File: src/rtl/ps2_host_fifo.sv
// PS/2 host controller with receive FIFO, start/parity/stop checking, per-bit watchdog and valid/ready TX.
// Optional input glitch filter: define PS2_HOST_GLITCH_FILTER_EN.
module ps2_host_fifo #(
  parameter int unsigned INHIBIT_CYCLES = 8191,
  parameter int unsigned RX_DEPTH       = 8,
  parameter int unsigned TIMEOUT_CYCLES = 65535
) (
  input  logic                      clk,
  input  logic                      rst,
  input  logic                      ps2_clk_d,
  input  logic                      ps2_data_d,
  output logic                      ps2_clk_q,
  output logic                      ps2_data_q,
  input  logic [7:0]                tx_data,
  input  logic                      tx_valid,
  output logic                      tx_ready,
  output logic                      tx_done,
  output logic                      tx_err,
  output logic [7:0]                rx_data,
  output logic                      rx_valid,
  input  logic                      rx_rd,
  output logic [$clog2(RX_DEPTH):0] rx_count,
  output logic                      rx_err,
  output logic                      rx_overflow
);

  localparam int unsigned PTR_W   = $clog2(RX_DEPTH);
  localparam int unsigned CNT_W   = PTR_W + 1;
  localparam int unsigned TMR_MAX = (INHIBIT_CYCLES > TIMEOUT_CYCLES) ? INHIBIT_CYCLES : TIMEOUT_CYCLES;
  localparam int unsigned TMR_W   = $clog2(TMR_MAX + 1);
  localparam logic [TMR_W-1:0] INHIBIT_LOAD = TMR_W'(INHIBIT_CYCLES - 1);
  localparam logic [TMR_W-1:0] WD_LOAD      = TMR_W'(TIMEOUT_CYCLES - 1);

  typedef enum logic [2:0] {IDLE, RX, TX_INHIBIT, TX_REQ, TX_ACK} state_e;

  // Pad synchronisers and falling-edge detector.
  logic [1:0] clk_sync_q, clk_sync_d, data_sync_q, data_sync_d;
  logic       clk_prev_q, clk_prev_d;
  logic       clk_s, data_s, fe;

  assign clk_sync_d  = {clk_sync_q[0], ps2_clk_d};
  assign data_sync_d = {data_sync_q[0], ps2_data_d};

`ifdef PS2_HOST_GLITCH_FILTER_EN
  // A filtered line follows its synchronised input only after 8 consecutive differing samples.
  logic       clk_filt_q, clk_filt_d, data_filt_q, data_filt_d;
  logic [2:0] clk_run_q, clk_run_d, data_run_q, data_run_d;

  always_comb begin
    clk_filt_d  = clk_filt_q;
    clk_run_d   = '0;
    data_filt_d = data_filt_q;
    data_run_d  = '0;
    if (clk_sync_q[1] != clk_filt_q) begin
      if (clk_run_q == 3'd7) clk_filt_d = clk_sync_q[1];
      else                   clk_run_d  = clk_run_q + 3'd1;
    end
    if (data_sync_q[1] != data_filt_q) begin
      if (data_run_q == 3'd7) data_filt_d = data_sync_q[1];
      else                    data_run_d  = data_run_q + 3'd1;
    end
  end

  always_ff @(posedge clk) begin
    if (rst) begin
      clk_filt_q  <= 1'b1;
      data_filt_q <= 1'b1;
      clk_run_q   <= '0;
      data_run_q  <= '0;
    end else begin
      clk_filt_q  <= clk_filt_d;
      data_filt_q <= data_filt_d;
      clk_run_q   <= clk_run_d;
      data_run_q  <= data_run_d;
    end
  end

  assign clk_s  = clk_filt_q;
  assign data_s = data_filt_q;
`else
  assign clk_s  = clk_sync_q[1];
  assign data_s = data_sync_q[1];
`endif

  assign clk_prev_d = clk_s;
  assign fe         = clk_prev_q & ~clk_s;

  // Frame FSM state.
  state_e           state_q, state_d;
  logic [3:0]       bit_cnt_q, bit_cnt_d;
  logic [10:0]      shift_q, shift_d;
  logic [7:0]       tx_byte_q, tx_byte_d;
  logic [TMR_W-1:0] tmr_q, tmr_d;
  logic             clk_drv_q, clk_drv_d, data_drv_q, data_drv_d;
  logic             tx_ready_q, tx_ready_d;
  logic             tx_done_q, tx_done_d, tx_err_q, tx_err_d;
  logic             rx_err_q, rx_err_d, rx_ovf_q, rx_ovf_d;
  logic             frame_ok, tmr_zero, tx_fire;
  logic [9:0]       tx_frame;

  assign tx_fire  = tx_valid & tx_ready_q;
  assign tmr_zero = (tmr_q == '0);
  // Host frame after the start bit: d0..d7, odd parity, stop (stop = released line).
  assign tx_frame = {1'b1, ~^tx_byte_q, tx_byte_q};

  always_comb begin
    // NOTE: every combinational output gets a default before the case, so no path can infer a latch.
    state_d    = state_q;
    bit_cnt_d  = bit_cnt_q;
    shift_d    = shift_q;
    tx_byte_d  = tx_byte_q;
    tmr_d      = tmr_q;
    clk_drv_d  = 1'b0;
    data_drv_d = 1'b0;
    tx_done_d  = 1'b0;
    tx_err_d   = 1'b0;
    rx_err_d   = 1'b0;
    frame_ok   = 1'b0;
    unique case (state_q)
      IDLE: begin
        // A TX handshake wins over a simultaneous start-bit edge.
        if (tx_fire) begin
          state_d   = TX_INHIBIT;
          tx_byte_d = tx_data;
          tmr_d     = INHIBIT_LOAD;
          clk_drv_d = 1'b1;
        end else if (fe && !data_s) begin
          state_d   = RX;
          bit_cnt_d = 4'd1;
          shift_d   = {data_s, shift_q[10:1]};
          tmr_d     = WD_LOAD;
        end
      end
      RX: begin
        if (fe) begin
          shift_d   = {data_s, shift_q[10:1]};
          bit_cnt_d = bit_cnt_q + 4'd1;
          tmr_d     = WD_LOAD;
          if (bit_cnt_q == 4'd10) begin
            state_d = IDLE;
            if (!shift_d[0] && (^shift_d[9:1]) && shift_d[10]) frame_ok = 1'b1;
            else                                               rx_err_d = 1'b1;
          end
        end else if (tmr_zero) begin
          state_d  = IDLE;
          rx_err_d = 1'b1;
        end else begin
          tmr_d = tmr_q - TMR_W'(1);
        end
      end
      TX_INHIBIT: begin
        if (tmr_zero) begin
          state_d    = TX_REQ;
          data_drv_d = 1'b1;
          bit_cnt_d  = 4'd0;
          tmr_d      = WD_LOAD;
        end else begin
          clk_drv_d = 1'b1;
          tmr_d     = tmr_q - TMR_W'(1);
        end
      end
      TX_REQ: begin
        data_drv_d = data_drv_q;
        if (fe) begin
          data_drv_d = ~tx_frame[bit_cnt_q];
          bit_cnt_d  = bit_cnt_q + 4'd1;
          tmr_d      = WD_LOAD;
          if (bit_cnt_q == 4'd9) state_d = TX_ACK;
        end else if (tmr_zero) begin
          state_d    = IDLE;
          tx_err_d   = 1'b1;
          data_drv_d = 1'b0;
        end else begin
          tmr_d = tmr_q - TMR_W'(1);
        end
      end
      TX_ACK: begin
        if (fe) begin
          state_d = IDLE;
          if (!data_s) tx_done_d = 1'b1;
          else         tx_err_d  = 1'b1;
        end else if (tmr_zero) begin
          state_d  = IDLE;
          tx_err_d = 1'b1;
        end else begin
          tmr_d = tmr_q - TMR_W'(1);
        end
      end
      default: state_d = IDLE;
    endcase
    tx_ready_d = (state_d == IDLE);
  end

  // Receive FIFO: first-word fall-through; a pop in the same cycle frees a slot for a push when full.
  logic [7:0]       fifo_mem_q [RX_DEPTH];
  logic [PTR_W-1:0] wr_ptr_q, wr_ptr_d, rd_ptr_q, rd_ptr_d;
  logic [CNT_W-1:0] count_q, count_d;
  logic             fifo_full, fifo_empty, fifo_pop, fifo_push;

  assign fifo_full  = (count_q == CNT_W'(RX_DEPTH));
  assign fifo_empty = (count_q == '0);
  assign fifo_pop   = rx_rd & ~fifo_empty;
  assign fifo_push  = frame_ok & (~fifo_full | fifo_pop);
  assign rx_ovf_d   = frame_ok & fifo_full & ~fifo_pop;
  assign wr_ptr_d   = wr_ptr_q + PTR_W'(fifo_push);
  assign rd_ptr_d   = rd_ptr_q + PTR_W'(fifo_pop);
  assign count_d    = count_q + CNT_W'(fifo_push) - CNT_W'(fifo_pop);

  // NOTE: the storage array is deliberately not reset; pointers and count define validity.
  always_ff @(posedge clk) begin
    if (fifo_push) fifo_mem_q[wr_ptr_q] <= shift_d[8:1];
  end

  // NOTE: all state updates use non-blocking assignments so every flop samples pre-edge values.
  always_ff @(posedge clk) begin
    if (rst) begin
      clk_sync_q  <= 2'b11;
      data_sync_q <= 2'b11;
      clk_prev_q  <= 1'b1;
      state_q     <= IDLE;
      bit_cnt_q   <= '0;
      shift_q     <= '0;
      tx_byte_q   <= '0;
      tmr_q       <= '0;
      clk_drv_q   <= 1'b0;
      data_drv_q  <= 1'b0;
      tx_ready_q  <= 1'b0;
      tx_done_q   <= 1'b0;
      tx_err_q    <= 1'b0;
      rx_err_q    <= 1'b0;
      rx_ovf_q    <= 1'b0;
      wr_ptr_q    <= '0;
      rd_ptr_q    <= '0;
      count_q     <= '0;
    end else begin
      clk_sync_q  <= clk_sync_d;
      data_sync_q <= data_sync_d;
      clk_prev_q  <= clk_prev_d;
      state_q     <= state_d;
      bit_cnt_q   <= bit_cnt_d;
      shift_q     <= shift_d;
      tx_byte_q   <= tx_byte_d;
      tmr_q       <= tmr_d;
      clk_drv_q   <= clk_drv_d;
      data_drv_q  <= data_drv_d;
      tx_ready_q  <= tx_ready_d;
      tx_done_q   <= tx_done_d;
      tx_err_q    <= tx_err_d;
      rx_err_q    <= rx_err_d;
      rx_ovf_q    <= rx_ovf_d;
      wr_ptr_q    <= wr_ptr_d;
      rd_ptr_q    <= rd_ptr_d;
      count_q     <= count_d;
    end
  end

  assign ps2_clk_q   = clk_drv_q;
  assign ps2_data_q  = data_drv_q;
  assign tx_ready    = tx_ready_q;
  assign tx_done     = tx_done_q;
  assign tx_err      = tx_err_q;
  assign rx_err      = rx_err_q;
  assign rx_overflow = rx_ovf_q;
  assign rx_valid    = ~fifo_empty;
  assign rx_count    = count_q;
  assign rx_data     = fifo_empty ? 8'h00 : fifo_mem_q[rd_ptr_q];

endmodule
File: config.mk
export PLATFORM = asap7
export DESIGN_NAME = ps2_host_fifo
export DESIGN_NICKNAME = d
export VERILOG_FILES = /design/src/rtl/ps2_host_fifo.sv
export SDC_FILE = /design/constraint.sdc
export NUM_CORES = 1
export LEC_CHECK = 0
export ABC_CLOCK_PERIOD_IN_PS = 315
export BUFFER_PORTS_ARGS = -buffer_cell BUFx2_ASAP7_75t_R
export CELL_PAD_IN_SITES_DETAIL_PLACEMENT = 1
export CELL_PAD_IN_SITES_GLOBAL_PLACEMENT = 1
export CORE_MARGIN = 2.5
export CORE_UTILIZATION = 45
export CORNER = BC
export DETAILED_ROUTE_END_ITERATION = 10
export GPL_TIMING_DRIVEN = 0
export PLACE_DENSITY = 0.79
export RECOVER_POWER = 50
export SYNTH_ARGS = -nofsm -noshare
export SYNTH_HDL_FRONTEND = slang
export SYNTH_SLANG_ARGS = --single-unit
File: constraint.sdc
# times in ps, capacitances in fF
create_clock -name clk -period 315 [get_ports clk]
set_input_delay 31.5 -clock clk [delete_from_list [all_inputs] [get_ports clk]]
set_output_delay 31.5 -clock clk [all_outputs]
set_load 1 [all_outputs]
==> metrics <==
crit path capture type=flop; clock tree buffer depth=2; Slew @ Worst Pin=69.5 ps; sequential area share after synthesis=38.0%; Final Slew Violations=0; Layout Utilization=52.7%; ratio of cells with drive above 1 in the final layout=38.9%; area growth from synthesis to layout=13.4%; CP Cell Sequence=XNOR2x1 -> XNOR2x1 -> XNOR2x1 -> XNOR2x1 -> BUFx6f -> OR4x1 -> AO21x1 -> FAx1 -> XNOR2x2 -> XNOR2x2 -> AND2x2; fin crit period=305 ps; post-CTS sizing=0; Worst path slowest cell=DFFHQNx1; H-tree levels=4; Seq cells post-synth=127; Root Buffer=BUFx4; worst setup path class=flop to flop; Routed WL per cell=2.22 um; startpoint types=flop; Final Wtd Congestion=0.548; Worst-Skew Late Latency=62 ps; Pre-antenna DRT Iters=3; Arr. time, crit path=358 ps; worst hold path class=input pin to flop; hold_buf cts=13; most used cell, CP=XNOR2x1; RSZ-0062 raised after global routing=no; YS warnings=1; Final Skew=4.17 ps; synth unique cells=40; Total Power=0.00211 W; async set or reset register ratio after synthesis=0%; maximum VDD drop=5080 uV; endpoints failing hold=0; TNS Setup=0 ps; most common cell in the netlist=NAND2x1; dominant synthesized flop cell=DFFHQNx1; CP delay by family, top=XOR/XNOR gates; Largest stage delay, worst path=48 ps; area leader, netlist=DFFHQNx1; max_slew headroom=78.3%; Leak=80.8 nW; GRT Util Overall=6.51%; M3 wire len=1080 um; core area=209 um2; drt drc=0; # diodes=0; post-synth top area share=38.0%; WP buf/inv=1; number of global-route vias before repair=6,563; via count=6,768; total CTS buffers=17; post-DP HPWL=1520 um; Synth Cell Area=97.3 um2; crit-path max FO=10; status=completed; Rows=53; drt total wl=2080 um; post-CTS setup buffer count=0; Mapped Nets=769; final net count=833; M2 WL=835 um; port bufs=32; Final ANT Viol Nets=0; Die H=19.7 um; die footprint=388 um2; Via-to-Cell Ratio=7.22; critical path required time=368 ps; I/O pins=34; Iteration-0 DRC Markers=155; endpoints failing setup=0; number of sinks on the clock net=127; die width=19.7 um; first-pass GRT wire length=3290 um; M4 wire length=127 um; GRT Residual Overflow=0; crit share post-route=96.7%; Initial Utilization=46.5%; pwr dens=19,200 nW/um2; top cells by area, synth=DFFHQNx1 38%, NAND2x1 12%, OA21x2 8.5%, OA211x2 6.1%, INVx1 3.3%; clk slew on worst S/H paths=13 ps; max frequency=3.28 GHz; Avg Cell Area, Syn=0.129 um2; CTS tree=done; Max-Cap Viols=0; largest net degree at the start of global routing=17; cell count after synthesis=754; commonest cells in the netlist=129 x NAND2x1, 127 x DFFHQNx1, 81 x OA21x2
cell families after synthesis:
| group | after synthesis | share of synthesized area [%] |
|---|---|---|
| buffers and inverters | 120 | 8.13 |
| AND/OR/NAND/NOR | 283 | 27.1 |
| AO/OA/AOI/OAI | 199 | 22.5 |
| adder cells (fa/ha/maj) | 1 | 0.210 |
| flip-flops | 127 | 38.0 |
| XOR/XNOR | 24 | 4.03 |
stage by stage:
step           area (um2)  hold WS, ps  instances  setup WS, ps
6_report              110         6.00        937          10.4
5_1_grt               110         2.11        937          3.01
4_1_cts               111         3.52        937          9.13
3_5_place_dp          103         30.9        892          6.15
3_3_place_gp          103         30.7        892          9.87
2_1_floorplan        97.3         30.4        754          21.2
registers in the layout, summed over array words and instances, names as in the netlist:
| signal | count |
|---|---|
| tx_done | 1 |
| ps2_clk_q | 1 |
| fifo_mem_q | 64 |
| tx_err | 1 |
| rd_ptr_q | 3 |
| ps2_data_q | 1 |
| clk_prev_q | 1 |
| shift_q | 10 |
| clk_sync_q | 2 |
| rx_overflow | 1 |
| rx_count | 4 |
| tx_byte_q | 8 |
| wr_ptr_q | 3 |
| state_q | 3 |
| bit_cnt_q | 4 |
| tmr_q | 16 |
| rx_err | 1 |
| tx_ready | 1 |
| data_sync_q | 2 |
final timing paths:
check | start | end | slack (ps) | cells after the start
min reg2reg | data_sync_q[0]$_SDFF_PP1_ | data_sync_q[1]$_SDFF_PP1_ | 31 | 1
max | shift_q[10]$_SDFFE_PP0P_ | rx_count[2]$_SDFF_PP0_ | 10 | 11
max reg2reg | shift_q[10]$_SDFFE_PP0P_ | rx_count[2]$_SDFF_PP0_ | 10 | 11
min | tx_data[3] | tx_byte_q[3]$_SDFFE_PP0P_ | 6 | 3
cells in the final DEF (no fill, tap or decap), drive strengths merged, types with 2 or more instances in the layout:
cell    synthesis  final
AND5            3      3
OR5             8      8
OA21           81     81
NOR2           11     11
AOI211          3      3
INV            76     82
OR2            13     13
AO21           30     30
OR3            35     35
NAND2         130    130
XOR2            2      2
DFFHQN        127    127
AOI21          15     15
OAI21          10     10
AO221           2      2
AND3           32     32
AND4            8      8
AND2           31     31
OA211          51     51
AOI221          3      3
BUF            44    115
OR4             7      7
XNOR2          22     22
NAND3           5      5
final cells by class:
cell class,count,area [um2]
clock buffer,26,6.66
buffer,44,4.52
tap,106,3.09
clock inverter,6,0.467
fill,1425,99.0
timing repair buffer,45,3.28
multi-input combinational,507,52.0
inverter,76,3.35
sequential,127,37.0
power breakdown:
group	total (W)	switching [W]	internal, W
Sequential	0.000692	0.0000341	0.000658
Combinational	0.000525	0.000270	0.000256
Clock	0.000897	0.000278	0.000619
tightest hold or removal path, stage by stage:
cell     delay (ps)
BUFx2            10
OR2x2            15
OA211x2          23
routing by layer:
layer | vias to the layer above | track usage [%] | share of wire (%)
M1 | 2674 | - | -
M2 | 3818 | 14.1 | 40
M3 | 241 | 13.9 | 52
M4 | 35 | 1.76 | 6.1
M5 | 0 | 1.56 | 1.7
M6 | 0 | 0 | 0
M7 | - | 0 | 0
(Power assumes the default switching activity.)
